**src/rtl/axi_tgen_m.sv**
```systemverilog
// axi_tgen_m: AXI4 traffic generator/checker that writes a seeded pattern to a memory window and verifies it
//   aclk/areset       clock, async active-high reset
//   start/stop/mode   run control (rising edge of start launches; stop ends a mode-3 loop)
//   seed              pattern seed, latched at launch
//   aw/w/b/ar/r       AXI4 master channels, one outstanding transaction, all IDs zero
//   busy/done/status  run state; status = {err_cnt != 0, done}
//   err_cnt           saturating error count, first_err_addr = beat address of the first error
module axi_tgen_m #(
    parameter int DATA_W = 128,
    parameter int ADDR_W = 64,
    parameter int ID_W = 2,
    parameter logic [ADDR_W-1:0] BASE_ADDR = '0,
    parameter int BURST_LEN = 16,
    parameter int NUM_BURSTS = 64
) (
    input  logic                aclk,
    input  logic                areset,
    input  logic                start,
    input  logic                stop,
    input  logic [1:0]          mode,
    input  logic [31:0]         seed,
    output logic                awvalid,
    input  logic                awready,
    output logic [ADDR_W-1:0]   awaddr,
    output logic [7:0]          awlen,
    output logic [2:0]          awsize,
    output logic [1:0]          awburst,
    output logic [ID_W-1:0]     awid,
    output logic                wvalid,
    input  logic                wready,
    output logic [DATA_W-1:0]   wdata,
    output logic [DATA_W/8-1:0] wstrb,
    output logic                wlast,
    input  logic                bvalid,
    output logic                bready,
    input  logic [1:0]          bresp,
    input  logic [ID_W-1:0]     bid,
    output logic                arvalid,
    input  logic                arready,
    output logic [ADDR_W-1:0]   araddr,
    output logic [7:0]          arlen,
    output logic [2:0]          arsize,
    output logic [1:0]          arburst,
    output logic [ID_W-1:0]     arid,
    input  logic                rvalid,
    output logic                rready,
    input  logic [DATA_W-1:0]   rdata,
    input  logic [1:0]          rresp,
    input  logic                rlast,
    input  logic [ID_W-1:0]     rid,
    output logic                busy,
    output logic                done,
    output logic [15:0]         err_cnt,
    output logic [ADDR_W-1:0]   first_err_addr,
    output logic [1:0]          status
);
    localparam int BYTES = DATA_W / 8;
    localparam int LANES = DATA_W / 32;
    localparam logic [ADDR_W-1:0] BEAT_B = ADDR_W'(BYTES);
    localparam logic [ADDR_W-1:0] BURST_B = ADDR_W'(BURST_LEN * BYTES);
    localparam logic [7:0] LAST_BEAT = 8'(BURST_LEN - 1);
    localparam logic [31:0] LAST_BURST = 32'(NUM_BURSTS - 1);

    typedef enum logic [2:0] {IDLE, WR_ADDR, WR_DATA, WR_RESP, RD_ADDR, RD_DATA, DONE} state_t;

    state_t state;
    logic start_q;
    logic [1:0] mode_q;
    logic [31:0] seed_q;
    logic [31:0] burst_idx;
    logic [7:0] beat;
    logic [ADDR_W-1:0] burst_addr;
    logic [ADDR_W-1:0] beat_addr;
    logic [DATA_W-1:0] cur_pat;
    logic r_fire;
    logic b_fire;
    logic last_burst;
    logic [1:0] err_inc;
    logic [16:0] err_sum;
    logic [ADDR_W-1:0] err_addr;
    logic unused;

    function automatic logic [DATA_W-1:0] pat(input logic [31:0] a, input logic [31:0] s);
        logic [DATA_W-1:0] p;
        for (int k = 0; k < LANES; k++) p[32*k +: 32] = (a + 32'(4 * k)) ^ s;
        return p;
    endfunction

    assign awaddr = burst_addr;
    assign araddr = burst_addr;
    assign awlen = LAST_BEAT;
    assign arlen = LAST_BEAT;
    assign awsize = 3'($clog2(BYTES));
    assign arsize = 3'($clog2(BYTES));
    assign awburst = 2'b01;
    assign arburst = 2'b01;
    assign awid = '0;
    assign arid = '0;
    assign wstrb = '1;
    // The same per-beat pattern serves as write data and as the read expectation.
    assign cur_pat = pat(beat_addr[31:0], seed_q);
    assign wdata = cur_pat;
    assign status = {err_cnt != 16'd0, done};
    assign unused = ^{bid, rid};

    assign r_fire = state == RD_DATA && rvalid;
    assign b_fire = state == WR_RESP && bvalid;
    assign last_burst = burst_idx == LAST_BURST;
    // A read beat can carry two errors: bad data/response and a misplaced rlast.
    assign err_inc = b_fire ? {1'b0, bresp != 2'b00}
                   : r_fire ? {1'b0, rdata != cur_pat || rresp != 2'b00} + {1'b0, rlast != (beat == LAST_BEAT)}
                   : 2'b00;
    assign err_sum = {1'b0, err_cnt} + {15'b0, err_inc};
    assign err_addr = state == WR_RESP ? burst_addr : beat_addr;

    always_ff @(posedge aclk or posedge areset) begin
        if (areset) begin
            state <= IDLE;
            start_q <= 1'b0;
            mode_q <= 2'd0;
            seed_q <= 32'd0;
            burst_idx <= 32'd0;
            beat <= 8'd0;
            burst_addr <= BASE_ADDR;
            beat_addr <= BASE_ADDR;
            awvalid <= 1'b0;
            wvalid <= 1'b0;
            wlast <= 1'b0;
            bready <= 1'b0;
            arvalid <= 1'b0;
            rready <= 1'b0;
            busy <= 1'b0;
            done <= 1'b0;
            err_cnt <= 16'd0;
            first_err_addr <= '0;
        end else begin
            start_q <= start;
            if (err_inc != 2'b00) begin
                err_cnt <= err_sum[16] ? 16'hFFFF : err_sum[15:0];
                if (err_cnt == 16'd0) first_err_addr <= err_addr;
            end
            case (state)
                IDLE, DONE: if (start && !start_q) begin
                    mode_q <= mode;
                    seed_q <= seed;
                    done <= 1'b0;
                    busy <= 1'b1;
                    err_cnt <= 16'd0;
                    first_err_addr <= '0;
                    burst_idx <= 32'd0;
                    burst_addr <= BASE_ADDR;
                    awvalid <= mode != 2'd2;
                    arvalid <= mode == 2'd2;
                    state <= mode == 2'd2 ? RD_ADDR : WR_ADDR;
                end
                WR_ADDR: if (awready) begin
                    awvalid <= 1'b0;
                    wvalid <= 1'b1;
                    wlast <= LAST_BEAT == 8'd0;
                    beat <= 8'd0;
                    beat_addr <= burst_addr;
                    state <= WR_DATA;
                end
                WR_DATA: if (wready) begin
                    if (wlast) begin
                        wvalid <= 1'b0;
                        wlast <= 1'b0;
                        bready <= 1'b1;
                        state <= WR_RESP;
                    end else begin
                        beat <= beat + 8'd1;
                        beat_addr <= beat_addr + BEAT_B;
                        wlast <= beat + 8'd1 == LAST_BEAT;
                    end
                end
                WR_RESP: if (bvalid) begin
                    bready <= 1'b0;
                    if (!last_burst) begin
                        burst_idx <= burst_idx + 32'd1;
                        burst_addr <= burst_addr + BURST_B;
                        awvalid <= 1'b1;
                        state <= WR_ADDR;
                    end else if (mode_q == 2'd1) begin
                        busy <= 1'b0;
                        done <= 1'b1;
                        state <= DONE;
                    end else begin
                        burst_idx <= 32'd0;
                        burst_addr <= BASE_ADDR;
                        arvalid <= 1'b1;
                        state <= RD_ADDR;
                    end
                end
                RD_ADDR: if (arready) begin
                    arvalid <= 1'b0;
                    rready <= 1'b1;
                    beat <= 8'd0;
                    beat_addr <= burst_addr;
                    state <= RD_DATA;
                end
                RD_DATA: if (rvalid) begin
                    beat <= beat + 8'd1;
                    beat_addr <= beat_addr + BEAT_B;
                    // Burst end is tracked by beat count; rlast is only checked.
                    if (beat == LAST_BEAT) begin
                        rready <= 1'b0;
                        if (!last_burst) begin
                            burst_idx <= burst_idx + 32'd1;
                            burst_addr <= burst_addr + BURST_B;
                            arvalid <= 1'b1;
                            state <= RD_ADDR;
                        end else if (mode_q == 2'd3 && !stop) begin
                            burst_idx <= 32'd0;
                            burst_addr <= BASE_ADDR;
                            awvalid <= 1'b1;
                            state <= WR_ADDR;
                        end else begin
                            busy <= 1'b0;
                            done <= 1'b1;
                            state <= DONE;
                        end
                    end
                end
                default: state <= IDLE;
            endcase
        end
    end
endmodule

```
**config.mk**
```make
export PLATFORM = ihp-sg13g2
export DESIGN_NAME = axi_tgen_m
export DESIGN_NICKNAME = d
export VERILOG_FILES = /design/src/rtl/axi_tgen_m.sv
export SDC_FILE = /design/constraint.sdc
export NUM_CORES = 1
export LEC_CHECK = 0
export BUFFER_PORTS_ARGS = -buffer_cell sg13g2_buf_1
export CORE_AREA = 18 18 328 331
export CTS_BUF_LIST = sg13g2_buf_2
export CTS_CLUSTER_DIAMETER = 100
export CTS_CLUSTER_SIZE = 5
export DETAILED_ROUTE_END_ITERATION = 6
export DIE_AREA = 0 0 346 349
export PLACE_DENSITY = 0.58
export SYNTH_ARGS = -nofsm -noshare
export SYNTH_HDL_FRONTEND = slang
export SYNTH_SLANG_ARGS = --single-unit
export TNS_END_PERCENT = 50
```
**constraint.sdc**
```tcl
create_clock -name aclk -period 10.45 [get_ports aclk]
set_clock_uncertainty 0.05 [all_clocks]
set_input_delay 1.045 -clock aclk [delete_from_list [all_inputs] [get_ports aclk]]
set_output_delay 1.045 -clock aclk [all_outputs]
set_load 0.03 [all_outputs]
```
==> results of run 1 <==
registers in the layout, summed over array words and instances, names as in the netlist, 2 cells and up:
name,cells
araddr,56
burst_idx,32
seed_q,32
err_cnt,16
state,3
beat_addr,60
beat,8
first_err_addr,64
mode_q,2
layer usage:
layer | wire length, µm | vias up
Metal1 | - | 8577
Metal2 | 46190 | 8221
Metal3 | 43440 | 488
Metal4 | 3518 | 2
Metal5 | 19 | -
where the power goes:
group	internal [mW]	total, mW	switching, mW
logic	0.601	2.03	1.43
registers	1.81	1.98	0.167
clock network	0.155	0.433	0.275
worst register-to-register path: cells and delay by family, from the launching register on:
family                    cells  stage delay (ns)
and+or+nand+nor               7             1.16
buffers and inverters         6             1.10
xor gates and xnor gates      2             0.77
DFF                           1             0.27
area by class of cell:
| cell class | instances | area [µm²] | area share |
|---|---|---|---|
| clock inverters | 4 | 32.66 | 0.0009144 |
| inverters | 118 | 642.3 | 0.01798 |
| tie cells | 62 | 450.0 | 0.01260 |
| multi-input cells | 1505 | 15020 | 0.4205 |
| repair buffers | 692 | 5022 | 0.1406 |
| clock buffers | 81 | 734.8 | 0.02058 |
| flip-flops and latches | 282 | 13810 | 0.3868 |
kinds of logic (layout without fill, tap and decap cells):
kind of cell | count (synthesis) | count (layout) | share of synthesized area
AND/OR/NAND/NOR | 886 | 886 | 0.2357
AO/OA/AOI/OAI | 433 | 433 | 0.1253
multiplexers | 78 | 78 | 0.04246
buffers and inverters | 605 | 895 | 0.1347
other | 2 | 62 | 0.0004354
flip-flops | 282 | 282 | 0.4144
XOR/XNOR | 108 | 108 | 0.04703
through the flow:
stage          worst slack [ns]  utilization  std cells  instance area, µm²
2_1_floorplan             4.388            -       2454               33770
3_3_place_gp              6.359       0.3642       2659               34950
3_5_place_dp              6.306       0.3642       2659               34950
4_1_cts                   6.720       0.3722       2744               35710
5_1_grt                   6.422       0.3722       2744               35710
6_report                  6.943       0.3722       2744               35710
path summary, 6_finish.rpt:
kind | endpoint | slack (ns) | from
max | first_err_addr[56]$_DFF_PP0_ | 6.94 | beat_addr[15]$_DFFE_PP0P_
min reg2reg | first_err_addr[3]$_DFF_PP0_ | 0.23 | first_err_addr[3]$_DFF_PP0_
max in group asynchronous | seed_q[22]$_DFFE_PP0P_ | 7.85 | areset
min in group asynchronous | bready$_DFFE_PP0P_ | 0.79 | areset
max reg2reg | first_err_addr[56]$_DFF_PP0_ | 6.94 | beat_addr[15]$_DFFE_PP0P_
min | first_err_addr[3]$_DFF_PP0_ | 0.23 | first_err_addr[3]$_DFF_PP0_
synthesized netlist by cell type, types with 4 or more instances:
master	number
buf_4	17
a221oi_1	9
xnor2_1	61
nand2_1	162
a21o_1	28
nor2_1	235
dfrbpq_1	282
buf_8	8
mux2_1	78
nor4_2	4
a21oi_1	129
nand3_1	79
nand4_1	49
a22oi_1	55
nor4_1	33
nor2b_1	75
or2_1	22
buf_1	430
and2_1	33
xor2_1	47
nor3_2	6
or3_1	9
nand2b_1	28
o21ai_1	212
nor3_1	94
and4_1	29
buf_2	32
nand3b_1	6
inv_1	118
and3_1	18
==> impl_results.md, run 1 <==
- Cells on worst reg2reg path: 15
- Detailed Route WL: 93.17 mm
- Final hold violation count: 0
- Core Footprint: 95960 µm²
- Worst path max stage delay: 0.50 ns
- Fraction of final layout cells sized beyond drive strength 1: 0.03426
- Worst-margin pin slew: 0.5922 ns
- Root Buffer: buf_2
- Area Growth Syn to Fin: 7.135%
- Failing checks: fanout limit
- Outcome: complete, but fails checks
- # H-tree levels: 4
- Clock slew at reported path FFs: 0.06 ns
- Critical path required time: 10.80 ns
- Final hold slack: 0.2252 ns
- Unique masters post-synth: 34
- Critical path arrival: 3.86 ns
- Die area: 120800 µm²
- Crit. End Element: register
- # setup viols final: 0
- Warnings, synthesis: 1
- Period utilisation layout: 0.3356
- WS Path Type: reg -> reg
- Crit-path leading delay family: simple AND/OR/NAND/NOR gates
- GRT Resource Usage Total: 0.09760
- PostCTS Resize Cnt: 0
- DP Wirelength: 76.55 mm
- First drt pass iteration count: 4
- Max-fanout violation count: 1
- Cell Pwr Density: 124.4 nW/µm²
- IO Pins: 572
- Max Slew Vio Count: 0
- CTS tree: built
- Grt ovf: 0
- Num rows: 82
- Worst VDD drop: 2599 µV
- Vias/cell: 6.300
- Max Fanout on Critical Path: 8
- Slowest cell on crit path: xor2_1
- Grt peak-use layer: Metal2
- GPL Wtd Cong: 0.6215
- Max cap viols: 0
- Synth area leader: dfrbpq_1
- Port bufs: 505
- Routed Antenna Nets: 0
- Vias: 17288
- Synth Cell Area: 33340 µm²
- Avg Inst Size Synth: 13.92 µm²
- Synth Register Bits: 282
- Tapcell Cnt: 0
- Normalized max-slew margin: 0.7638
- Crit. path cell count: 15
- LEAKAGE: 3870 nW
- Crit path buf inv count: 6
- Cells after synthesis: 2394
- Total power: 4.444 mW
- Residual DRC: 0
- Hold Crit Class: reg -> reg
- Most common cell after layout, fill and taps aside: buf_1
- Number of global-route vias before repair: 17267
- Initial Util: 0.3474
- Metal3 global-route usage: 0.1617
- CTS Buf Count: 75
- Clock latency on the worst-skew pair: 0.56 ns
- Post-synth top area share: 0.4144
- # Post-CTS Setup Buffers: 0
- CTS Hold Buffers Added: 0
- Sink Count: 282
- Area contributors post-synth: dfrbpq_1, buf_1, o21ai_1, nor2_1, mux2_1
- Nets: 2916
- Die height: 349 µm
- Global-route wire length before repair: 135.8 mm
- GR Layer Usage Metal2: 0.2337
- # fillers: 6292
- Largest net degree at the start of global routing: 17
- RSZ-0062 raised after global routing: no
- Initial DRC Count: 908
- Most frequent cells in the layout: buf_1, dfrbpq_1, nor2_1, o21ai_1, nand2_1
- Crit-path cells: xor2_1, xor2_1, nor3_1, nand4_1, nor4_1, nand3_1, nand3b_1, buf_1, buf_1, buf_1, buf_1, buf_1, buf_1, nor2_1, nor3_1
- Metal4 GRT Util: 0.002560
- Synth Flop Type: dfrbpq_1
- Startpoint Class: register
- Clock Tree Buf Depth: 3
- Most used cell, CP: buf_1
- F_max: 285.1 MHz
- Die Width: 346 µm
- Initial antenna violation count: 0
- Antenna Cells: 0
- Hold path depth: 1
- Setup tns final: 0 ns
- Average wire per standard cell: 33.95 µm
- Minimum clock period: 3.507 ns
- Sequential fraction of the synthesis area: 0.4144
(Power assumes the default switching activity.)
==> run 2, diff against run 1 <==
Clock period 10.45 ns to 3.5 ns, I/O delays scaled along.
==> impl_results.md, run 2 (synthesis gave the netlist of run 1 again) <==
- Outcome: complete, but fails checks
- Failing checks: fanout limit
- F_max: 332.7 MHz (+17%)
- Pint: 7.702 mW (+200%)
- Most common cell after layout, fill and taps aside: buf_1
- CP endpoint: first_err_addr[58]$_DFF_PP0_
- Routed Antenna Nets: 0 (unchanged)
- Port bufs: 505 (unchanged)
- Hold path depth: 4 (+3)
- # H-tree levels: 4 (unchanged)
- Root Buffer: buf_2
- Critical path startpoint: beat_addr[9]$_DFFE_PP0P_
- Worst VDD drop: 4041 µV (+55%)
- GRT Resource Usage Total: 0.09818 (+0.0005734)
- CTS tree: built
- Metal3 wire len: 43.97 mm (+1.2%)
- Most frequent cells in the layout: buf_1, dfrbpq_1, nor2_1, o21ai_1, nand2_1
- Max Slew Vio Count: 0 (unchanged)
- First drt pass iteration count: 4 (unchanged)
- Max cap viols: 0 (unchanged)
- Reg2reg setup slack: 0.49 ns (-6.45 ns)
- Core Footprint: 95960 µm² (unchanged)
- Fraction of final layout cells sized beyond drive strength 1: 0.03644 (+0.002185)
- Crit. End Element: register
- # fillers: 6232 (-0.95%)
- PostCTS Resize Cnt: 0 (unchanged)
- Clock Tree Buf Depth: 3 (unchanged)
- Max Fanout on Critical Path: 8 (unchanged)
- Global-route wire length before repair: 135.9 mm (about the same)
- Crit. path cell count: 11 (-4)
- Initial Util: 0.3474 (unchanged)
- Cell Pwr Density: 366.2 nW/µm² (+190%)
- Critical path required time: 3.86 ns (-6.94 ns)
- Largest register by flop count: first_err_addr
- Vias: 17315 (+0.16%)
- Period utilisation layout: 0.8587 (+0.5230)
- Grt ovf: 0 (unchanged)
- RSZ-0062 raised after global routing: no
- Sink Count: 282 (unchanged)
- Number of global-route vias before repair: 17201 (-0.38%)
- Seq pwr share: 0.442 (-0.003)
- Max FFs per register: 64 (unchanged)
- Residual DRC: 0 (unchanged)
- Comb pwr share: 0.462 (+0.004)
- DP Wirelength: 77.13 mm (+0.75%)
- Worst r2r src: beat_addr[9]$_DFFE_PP0P_
- IO Pins: 572 (unchanged)
- Startpoint Class: register
- Initial DRC Count: 997 (+9.8%)
- Nets: 2972 (+1.9%)
- WS Path Type: reg -> reg
- Clock slew at reported path FFs: 0.06 ns (about the same)
- Normalized max-slew margin: 0.6855 (-0.07833)
- Area Growth Syn to Fin: 9.449%
- Cells on worst reg2reg path: 11 (-4)
- R2r endpoint: first_err_addr[58]$_DFF_PP0_
- Critical path arrival: 3.37 ns (-0.49 ns)
- Slowest cell on crit path: xor2_1
- Max-fanout violation count: 1 (unchanged)
- Area of the multi-input gates: 15020 µm² (unchanged)
- FF/Latch Area: 13810 µm² (unchanged)
- Die height: 349 µm (unchanged)
- Die Width: 346 µm (unchanged)
- Setup tns final: 0 ns (unchanged)
- Clock latency on the worst-skew pair: 0.55 ns (about the same)
- Switching power total: 5.656 mW (+200%)
- Initial antenna violation count: 0 (unchanged)
- Final hold violation count: 0 (unchanged)
- Clock Power Share: 0.096 (-0.002)
- Crit-path cells: xor2_1, mux2_1, nor4_1, nand4_1, nor4_1, nand3_1, nand3b_1, buf_1, buf_1, nor2b_1, nor3_1
- Metal2 Routed Length: 47.09 mm (+2.0%)
- Tapcell Cnt: 0 (unchanged)
- Worst-margin pin slew: 0.7886 ns (+0.1964 ns)
- Switching Fraction: 0.4233 (+0.001495)
- Minimum clock period: 3.005 ns (-0.5020 ns)
- Crit path buf inv count: 2 (-4)
- Average wire per standard cell: 33.69 µm (-0.79%)
- Antenna Cells: 0 (unchanged)
- Vias/cell: 6.186 (-1.8%)
- Worst path max stage delay: 0.49 ns (about the same)
- # setup viols final: 0 (unchanged)
- GPL Wtd Cong: 0.6258 (+0.69%)
- Hold Crit Class: in -> reg
- CTS Buf Count: 75 (unchanged)
- Crit-path leading delay family: simple AND/OR/NAND/NOR gates
- Die area: 120800 µm² (unchanged)
- Detailed Route WL: 94.29 mm (+1.2%)
- LEAKAGE: 3833 nW (-0.94%)
- Core Util, Final: 0.3802 (+0.008035)
- Num rows: 82 (unchanged)
- Largest net degree at the start of global routing: 17 (unchanged)
- Detailed-routed wire length on Metal4: 3.212 mm (-8.7%)
run 2: cell types whose count changed in the layout (fill, tap and decap cells not counted):
| cell | delta |
|---|---|
| dlygate4sd3_1 | +37 |
| buf_1 | +13 |
| buf_2 | +4 |
| inv_1 | -3 |
| inv_2 | +2 |
| buf_4 | +1 |
| buf_8 | +1 |
run 2: worst min-delay path by stage:
stage / start / end / slack (ns)
CTS: wready / bready$_DFFE_PP0P_ / 0.05
finish: wready / bready$_DFFE_PP0P_ / 0.12
global placement: first_err_addr[3]$_DFF_PP0_ / first_err_addr[3]$_DFF_PP0_ / 0.21
global route: wready / bready$_DFFE_PP0P_ / 0.007
floorplan: beat_addr[61]$_DFFE_PP0P_ / beat_addr[61]$_DFFE_PP0P_ / 0.22
detailed placement: first_err_addr[0]$_DFF_PP0_ / first_err_addr[0]$_DFF_PP0_ / 0.21
run 2: metal layers:
| metal | GRT usage | vias to the layer above | part of all wire |
|---|---|---|---|
| Metal5 | 0 | - | 0.00019 |
| Metal4 | 0.003893 | 2 | 0.034 |
| Metal3 | 0.1614 | 403 | 0.47 |
| Metal2 | 0.2353 | 8226 | 0.50 |
| Metal1 | - | 8684 | - |
run 2: through the flow:
| step | instance area (µm²) | setup slack, ns | hold WS [ns] | total power [mW] | std cells |
|---|---|---|---|---|---|
| after floorplan | 33770 | 0.4865 | 0.2202 | 10.43 | 2454 |
| after global placement | 35120 | 0.4930 | 0.2136 | 12.05 | 2678 |
| after detailed placement | 35120 | 0.4330 | 0.2149 | 12.10 | 2678 |
| after CTS | 36490 | 0.4120 | 0.04878 | 13.36 | 2799 |
| after global routing | 36490 | 0.1298 | 0.006504 | 14.08 | 2799 |
| final | 36490 | 0.4947 | 0.1167 | 13.36 | 2799 |
run 2: what timing repair did:
action / CTS / global route
setup buffers: 0 / 0
hold endpoints to repair: 37 / 0
hold buffers: 37 / 0
run 2: final cells by class:
type,instances,area share
clock inverters,3,0.0007957
flip-flops and latches,282,0.3786
clock buffers,81,0.02014
tie cells,62,0.01233
inverters,118,0.01765
repair buffers,748,0.1588
multi-input cells,1505,0.4116
run 2: power groups by stage:
stage          Combinational, mW  Clock [mW]  Sequential, mW
6_report                    6.18        1.29            5.90
3_3_place_gp                6.09           0            5.97
3_5_place_dp                6.12           0            5.98
5_1_grt                     6.67        1.45            5.97
2_1_floorplan               4.53           0            5.90
4_1_cts                     6.16        1.29            5.90
run 2: tightest hold or removal path, stage by stage:
cell	delay, ns
buf_1	0.07
nand2_1	0.08
o21ai_1	0.07
a21o_1	0.12
==> run 3, diff against run 2 <==
Clock period 3.5 ns to 2.8 ns, I/O delays scaled along.
==> impl_results.md, run 3 (synthesis gave the netlist of run 1 again) <==
- Initial DRC Count: 1074 (+7.7%)
- Most frequent cells in the layout: buf_1, dfrbpq_1, nor2_1, o21ai_1, nand2_1
- Clock Tree Buf Depth: 3 (unchanged)
- Initial Util: 0.3474 (unchanged)
- Seq pwr share: 0.437 (-0.005)
- Hold Crit Class: in -> reg
- RSZ-0062 raised after global routing: no
- Num rows: 82 (unchanged)
- Root Buffer: buf_2
- Period utilisation layout: 0.9406 (+0.08191)
- Final hold slack: 0.1490 ns (+0.03238 ns)
- Most common cell after layout, fill and taps aside: buf_1
- Crit. End Element: register
- F_max: 379.7 MHz (+14%)
- Worst-margin pin slew: 0.6136 ns (-0.1750 ns)
- Critical path arrival: 3.00 ns (-0.37 ns)
- Cell Pwr Density: 455.4 nW/µm² (+24%)
- Residual DRC: 0 (unchanged)
- Critical path required time: 3.17 ns (-0.69 ns)
- Die Width: 346 µm (unchanged)
- Cell count after placement: 2703 (+0.93%)
- Largest register by flop count: first_err_addr
- Clock Power Share: 0.095 (about the same)
- Startpoint Class: register
- GRT Resource Usage Total: 0.09808 (about the same)
- Die area: 120800 µm² (unchanged)
- LEAKAGE: 3819 nW (-0.38%)
- # setup viols final: 0 (unchanged)
- Average wire per standard cell: 33.22 µm (-1.4%)
- IO Pins: 572 (unchanged)
- Max cap viols: 0 (unchanged)
- Global-route wire length before repair: 136.4 mm (+0.41%)
- GPL Wtd Cong: 0.6207 (-0.81%)
- Initial antenna violation count: 0 (unchanged)
- Failing checks: fanout limit
- Detailed Route WL: 94.24 mm (about the same)
- Port bufs: 505 (unchanged)
- Normalized max-slew margin: 0.7553 (+0.06979)
- Area Growth Syn to Fin: 11.04%
- WS Path Type: reg -> reg
- Switching Fraction: 0.4211 (-0.002164)
- Tapcell Cnt: 0 (unchanged)
- Largest net degree at the start of global routing: 17 (unchanged)
- Pint: 9.756 mW (+27%)
- CTS Buf Count: 74 (-1.3%)
- Vias: 17596 (+1.6%)
- DP Wirelength: 77.85 mm (+0.94%)
- Switching power total: 7.100 mW (+26%)
- Fraction of final layout cells sized beyond drive strength 1: 0.04864 (+0.01220)
- Total power: 16.86 mW (+26%)
- Outcome: complete, but fails checks
- Sink Count: 282 (unchanged)
- Worst VDD drop: 7413 µV (+83%)
- Setup tns final: 0 ns (unchanged)
- First drt pass iteration count: 5 (+1)
- Comb pwr share: 0.469 (+0.007)
- Vias/cell: 6.202 (+0.26%)
- Antenna Cells: 0 (unchanged)
- Clock slew at reported path FFs: 0.06 ns (about the same)
- Nets: 3011 (+1.3%)
- Die height: 349 µm (unchanged)
- # H-tree levels: 4 (unchanged)
- Minimum clock period: 2.634 ns (-0.3717 ns)
- Clock latency on the worst-skew pair: 0.57 ns (+0.02 ns)
- Max FFs per register: 64 (unchanged)
- Grt ovf: 0 (unchanged)
- Final hold violation count: 0 (unchanged)
- Final Instance Count excl. Fillers: 2837 (+1.4%)
- CTS tree: built
- Max Fanout on Critical Path: 8 (unchanged)
- Number of global-route vias before repair: 17544 (+2.0%)
- Max Slew Vio Count: 0 (unchanged)
- Core Footprint: 95960 µm² (unchanged)
- Max-fanout violation count: 1 (unchanged)
- Routed Antenna Nets: 0 (unchanged)
-- run 3: cell types whose count changed in the layout (fill, tap and decap cells not counted), sizes merged --
cell and delta:
buf +35, dlygate4sd3 +5, inv -2
-- run 3: metal layers --
layer,up-vias,global-route usage,wire length (µm)
Metal1,8768,-,-
Metal2,8349,0.2323,46780
Metal3,477,0.1643,44260
Metal4,2,0.002736,3176
Metal5,-,0,18
-- run 3: through the flow --
stage	utilization	setup WS [ns]	instance area (µm²)
2_1_floorplan	-	0.6916	33780
3_3_place_gp	0.3694	0.1523	35450
3_5_place_dp	0.3695	0.01768	35460
4_1_cts	0.3839	0.07037	36840
5_1_grt	0.3857	0.002912	37020
6_report	0.3857	0.1664	37020
-- run 3: area by class of cell --
type                       instances  area, µm²
fill                            6172      58950
timing repair buffer             788       6320
tie                               62      450.0
sequential                       282      13810
clock inverter                     1      10.89
multi-input combinational       1505      15040
clock buffer                      81      734.8
inverter                         118      647.7
-- run 3: timing repair --
item                       in CTS  in global routing
gates resized for setup         1                  2
setup endpoints to repair       3                 20
hold endpoints to repair       37                  5
pin swaps                       1                  6
hold buffers                   38                  4
setup buffers                   1                  9
-- run 3: critical path, cell delays in order (launching register included) --
cell and delay (ns):
dfrbpq_1 0.28, xnor2_1 0.26, inv_1 0.24, mux2_1 0.17, nor4_1 0.14, nand4_1 0.17, nor4_2 0.22, buf_1 0.14
nand3_1 0.09, nand3b_1 0.12, buf_8 0.13, buf_8 0.09, buf_8 0.07, buf_1 0.15, nor2b_1 0.14, nor3_1 0.05
-- run 3: path summary, 6_finish.rpt --
kind	startpoint	end	slack (ns)	depth (start not counted)
max in group asynchronous	areset	araddr[22]$_DFFE_PP0P_	1.50	7
worst max-delay path	beat_addr[23]$_DFFE_PP0P_	first_err_addr[18]$_DFF_PP0_	0.17	15
min in group asynchronous	areset	burst_idx[20]$_DFFE_PP0P_	0.41	4
worst min-delay path	start	start_q$_DFF_PP0_	0.15	2
worst max register to register	beat_addr[23]$_DFFE_PP0P_	first_err_addr[18]$_DFF_PP0_	0.17	15
worst min register to register	first_err_addr[3]$_DFF_PP0_	first_err_addr[3]$_DFF_PP0_	0.23	1
-- run 3: power by group through the flow --
| stage | Sequential, mW | Clock (mW) | Combinational [mW] |
|---|---|---|---|
| 6_report | 7.36 | 1.60 | 7.90 |
| 4_1_cts | 7.37 | 1.60 | 7.84 |
| 5_1_grt | 7.45 | 1.78 | 8.55 |
| 2_1_floorplan | 7.34 | 0 | 5.67 |
| 3_3_place_gp | 7.45 | 0 | 7.73 |
| 3_5_place_dp | 7.47 | 0 | 7.77 |
